### src/rtl/dmem_arbiter.sv
// Two-requester round-robin arbiter and fixed-latency sequencer for the data memory.
// Optional grant statistics counters are built when DMEM_ARB_STATS_EN is defined.
module dmem_arbiter #(
  parameter int ADDR_W      = 11,
  parameter int DATA_W      = 32,
  parameter int WAIT_CYCLES = 1
) (
  input  logic              clk,
  input  logic              rst,
`ifdef DMEM_ARB_STATS_EN
  output logic [15:0]       gnt_cnt0,
  output logic [15:0]       gnt_cnt1,
`endif
  input  logic              m0_req,
  input  logic              m0_we,
  input  logic [ADDR_W-1:0] m0_addr,
  input  logic [DATA_W-1:0] m0_wdata,
  output logic              m0_gnt,
  output logic              m0_done,
  input  logic              m1_req,
  input  logic              m1_we,
  input  logic [ADDR_W-1:0] m1_addr,
  input  logic [DATA_W-1:0] m1_wdata,
  output logic              m1_gnt,
  output logic              m1_done,
  output logic [DATA_W-1:0] rdata,
  output logic [ADDR_W-1:0] mem_addr,
  output logic [DATA_W-1:0] mem_wdata,
  output logic              mem_we,
  output logic              mem_re,
  input  logic [DATA_W-1:0] mem_rdata
);

  localparam logic [1:0] S_IDLE = 2'd0;
  localparam logic [1:0] S_BUSY = 2'd1;
  localparam logic [1:0] S_DONE = 2'd2;

  localparam logic [3:0] CNT_INIT = 4'(WAIT_CYCLES - 1);

  logic [1:0]        state_q, state_d;
  logic              owner_q, owner_d;
  logic              last_q, last_d;
  logic              we_q, we_d;
  logic [ADDR_W-1:0] addr_q, addr_d;
  logic [DATA_W-1:0] wdata_q, wdata_d;
  logic [DATA_W-1:0] rdata_q, rdata_d;
  logic [3:0]        cnt_q, cnt_d;

  logic busy, fin, own, pick;

  // Arbitration, command latch and access sequencing.
  always_comb begin
    state_d = state_q;
    owner_d = owner_q;
    last_d  = last_q;
    we_d    = we_q;
    addr_d  = addr_q;
    wdata_d = wdata_q;
    rdata_d = rdata_q;
    cnt_d   = cnt_q;
    // On a tie the requester that did not own the memory last wins.
    pick    = (m0_req && m1_req) ? ~last_q : m1_req;
    case (state_q)
      S_IDLE: begin
        if (m0_req || m1_req) begin
          owner_d = pick;
          we_d    = pick ? m1_we    : m0_we;
          addr_d  = pick ? m1_addr  : m0_addr;
          wdata_d = pick ? m1_wdata : m0_wdata;
          cnt_d   = CNT_INIT;
          state_d = S_BUSY;
        end
      end
      S_BUSY: begin
        if (cnt_q == 4'd0) begin
          if (!we_q) rdata_d = mem_rdata;
          state_d = S_DONE;
        end else begin
          cnt_d = cnt_q - 4'd1;
        end
      end
      S_DONE: begin
        last_d  = owner_q;
        state_d = S_IDLE;
      end
      default: state_d = S_IDLE;
    endcase
  end

  // State and command registers; reset aborts any transaction in flight.
  always_ff @(posedge clk or posedge rst) begin
    if (rst) begin
      state_q <= S_IDLE;
      owner_q <= 1'b0;
      last_q  <= 1'b1;
      we_q    <= 1'b0;
      addr_q  <= '0;
      wdata_q <= '0;
      rdata_q <= '0;
      cnt_q   <= 4'd0;
    end else begin
      state_q <= state_d;
      owner_q <= owner_d;
      last_q  <= last_d;
      we_q    <= we_d;
      addr_q  <= addr_d;
      wdata_q <= wdata_d;
      rdata_q <= rdata_d;
      cnt_q   <= cnt_d;
    end
  end

  // Outputs decode from state so reset clears them without waiting for a clock.
  always_comb begin
    busy      = (state_q == S_BUSY);
    fin       = (state_q == S_DONE);
    own       = busy | fin;
    m0_gnt    = own & ~owner_q;
    m1_gnt    = own & owner_q;
    m0_done   = fin & ~owner_q;
    m1_done   = fin & owner_q;
    // Counter still at its load value marks the first busy cycle.
    mem_we    = busy & we_q & (cnt_q == CNT_INIT);
    mem_re    = busy & ~we_q;
    mem_addr  = addr_q;
    mem_wdata = wdata_q;
    rdata     = rdata_q;
  end

`ifdef DMEM_ARB_STATS_EN
  logic [15:0] gnt_cnt0_q, gnt_cnt0_d;
  logic [15:0] gnt_cnt1_q, gnt_cnt1_d;

  // Saturating per-requester completion counters.
  always_comb begin
    gnt_cnt0_d = gnt_cnt0_q;
    gnt_cnt1_d = gnt_cnt1_q;
    if (m0_done && gnt_cnt0_q != 16'hFFFF) gnt_cnt0_d = gnt_cnt0_q + 16'd1;
    if (m1_done && gnt_cnt1_q != 16'hFFFF) gnt_cnt1_d = gnt_cnt1_q + 16'd1;
  end

  // Counter registers, cleared by reset.
  always_ff @(posedge clk or posedge rst) begin
    if (rst) begin
      gnt_cnt0_q <= 16'd0;
      gnt_cnt1_q <= 16'd0;
    end else begin
      gnt_cnt0_q <= gnt_cnt0_d;
      gnt_cnt1_q <= gnt_cnt1_d;
    end
  end

  assign gnt_cnt0 = gnt_cnt0_q;
  assign gnt_cnt1 = gnt_cnt1_q;
`endif

endmodule

### config.mk
export PLATFORM = asap7
export DESIGN_NAME = dmem_arbiter
export DESIGN_NICKNAME = d
export VERILOG_FILES = /design/src/rtl/dmem_arbiter.sv
export SDC_FILE = /design/constraint.sdc
export NUM_CORES = 1
export LEC_CHECK = 0
export BUFFER_PORTS_ARGS = -buffer_cell BUFx4_ASAP7_75t_R
export CORE_ASPECT_RATIO = 2
export CORE_UTILIZATION = 55
export CORNER = BC
export CTS_BUF_LIST = BUFx8_ASAP7_75t_R
export DETAILED_ROUTE_END_ITERATION = 16
export PLACE_DENSITY = 0.89
export SYNTH_ARGS = -nofsm -noshare
export SYNTH_HDL_FRONTEND = slang
export SYNTH_SLANG_ARGS = --single-unit
### constraint.sdc
# times in ps, capacitances in fF
create_clock -name clk -period 760 [get_ports clk]
set_clock_uncertainty 5 [all_clocks]
set_input_delay 152 -clock clk [delete_from_list [all_inputs] [get_ports clk]]
set_output_delay 152 -clock clk [all_outputs]
set_load 2 [all_outputs]
==> impl_metrics.toml <==
[status]
status = "complete, no violations"

[setup_path]
cpPeakStageDelay_ps = 57
cp.depth = 5
cp_top_family = "simple AND/OR/NAND/NOR gates"
path_class = "flop to output port"
cpMaxStageDelayCell = "DFFASRHQNx1"
crit_chain = "INVx1, AND2x2, AND3x1, AND2x2, BUFx4"
start_kind = "flop"
cp_data_arrival_time_ps = 207
crit_path_end_kind = "output port"
ff2ff_path_depth = 4
cp_max_fo = 7
path_buf_inv = 2
crit_top_cell = "AND2x2"
required_ps = 603

[worst_hold_path]
hold_depth = 1
hold_class = "flop to flop"

[global_route]
grt_pass1_vias = 4964
grt_max_degree = 65
grt_use_total_pct = 11.9
grt_pass1_wl_mm = 2.41
grt-ovfl-total = 0

[sta]
period_needed_ps = 364
timing.hold.ws_ps = 41.8
fmax_mhz = 2740
finalHoldViolCount = 0
worst_pin_slew_ps = 226
rsz0062_at_grt = "no"
slew_headroom_pct = 29.3
maxSlewViolCount = 0
finalSetupViolCount = 0
tns_ps = 0
fin_crit_sh_pct = 48.0

[floorplanning]
die_x_um = 9.50
core_area_um2 = 111
die_area_um2 = 162
dieHeight_um = 17.0
ios = 205
initial_utilization_pct = 56.0
rows = 55

[detailed_routing]
via_per_inst = 5.99
drt_iter0_drc = 110
wl_per_cell_um = 1.89
drcViolationCount = 0
postRouteWirelength_mm = 1.54
ant_nets = 0
routed-via-count = 4885
dr.pass1.iters = 3

[clock_tree]
path_clk_slew_ps = 13
clkLatencyLatePin_ps = 42
ctsResizeCount = 0
cts_hold_buf = 0
cts_buffers = 9
cts_setup_buffers = 0
clk_path_buf_depth = 2
cts_tree = "built"
htreeDepth = 3
root_buffer = "BUFx8"
cts_sinks = 84

[job]
drv_cap = 0

[synth]
ys_ff_latch = 84
synth_fa_ha_area_share_pct = 0
yosys_warnings = 1
synthCells = 426
synthXorXnorAreaFrac_pct = 0
synth_area_um2 = 61.9
synth_compound_area_share_pct = 24.5
synth-simple-area-share_pct = 13.9
synth_comb_area_leader = "compound AO/OA/AOI/OAI gates"
avgSynthCellArea_um2 = 0.145
yosys.cell_types.count = 23
seq_area_frac_synth_pct = 51.4

[cells_and_area]
area_growth_pct = 44.3
final_common_cell = "BUFx4"
final_util_pct = 80.7
nNetsFinal = 824
num_antenna_cells = 0
drive_gt1_share_pct = 50.1
final_cell_mix = "204 x BUFx4, 84 x DFFASRHQNx1, 84 x TIEHIx1, 83 x INVx1, 47 x AND2x2"

[placement]
hpwl_mm = 1.20
numPortBuffers = 204
gp_congestion = 0.563

[power]
ir_worst_vdd_v = 0.00312
powerDensity_nw_per_um2 = 11700
p_leak_nw = 46.2
-- power by group --
group	switching [W]	internal, W	total, W
logic	0.000247	0.000329	0.000577
clock network	0.0000648	0.0000595	0.000124
registers	0.0000452	0.000296	0.000341
total	0.000357	0.000684	0.00104
-- routing by layer --
metal	track usage [%]	share of wire [%]	wire length, µm
M2	22.5	29	450
M3	24.9	50	770
M4	4.78	12	183
M5	6.19	9.1	140
M6	0	0	0
M7	0	0	0
-- kinds of logic (layout without fill, tap and decap cells) --
kind of cell | Yosys count | count (layout)
AO/OA/AOI/OAI | 134 | 134
buffers and inverters | 110 | 306
flip-flops | 84 | 84
other | 1 | 84
AND/OR/NAND/NOR | 97 | 97
-- flip-flops by register name, summed over array words and instances (netlist names) --
register,flops
mem_wdata,32
rdata,32
mem_addr,11
cnt_q,4
state_q,2
last_q,1
owner_q,1
we_q,1
-- stage by stage --
step / total power [W] / setup WS (ps) / instance area (µm²) / std cells
2_1_floorplan: 0.000735 / 383 / 65.6 / 509
6_report: 0.00104 / 396 / 89.3 / 815
3_5_place_dp: 0.000922 / 416 / 87.2 / 799
5_1_grt: 0.00107 / 388 / 89.3 / 815
3_3_place_gp: 0.000911 / 418 / 87.2 / 799
4_1_cts: 0.00104 / 395 / 89.3 / 815
-- path summary, 6_finish.rpt --
check | slack, ps | startpoint | end
worst max-delay path | 396 | state_q[0]$_DFFE_PP0P_ | mem_we
worst min-delay path | 42 | last_q$_DFFE_PP1P_ | last_q$_DFFE_PP1P_
worst max register to register | 477 | state_q[1]$_DFFE_PP0P_ | rdata[25]$_DFFE_PP0P_
worst min register to register | 42 | last_q$_DFFE_PP1P_ | last_q$_DFFE_PP1P_
max in group asynchronous | 491 | rst | last_q$_DFFE_PP1P_
min in group asynchronous | 136 | rst | rdata[17]$_DFFE_PP0P_
-- layout make-up --
class                           count  area (µm²)
Multi-Input combinational cell    231        23.8
Fill cell                         536        21.3
Tie cell                           84        3.67
Inverter                           84        3.69
Timing Repair Buffer              206        21.0
Sequential cell                    84        31.8
Tap cell                          110        3.21
Clock inverter                      7       0.612
Clock buffer                        9        1.57
-- worst register-to-register path, stage delays in order, from the launching register on --
cell	delay [ps]
DFFASRHQNx1	58
INVx1	21
OR5x2	106
NAND2x1	59
OA21x2	20
-- synth_stat cells (all sizes together) --
cell,instances,area [µm²]
OR5,1,0.117
OAI22,1,0.146
OR3,2,0.175
NOR2,1,0.0875
DFFASRHQN,84,31.8
AND4,1,0.102
TIEHI,1,0.0437
AND3,7,0.612
AND2,47,4.11
AO32,2,0.233
INV,84,3.67
AOI21,1,0.117
NAND2,38,3.38
OA22,44,6.42
OA21,37,3.78
OAI21,3,0.350
AO21,45,3.94
AOI211,1,0.175
BUF,26,2.64
(Power assumes the default switching activity.)
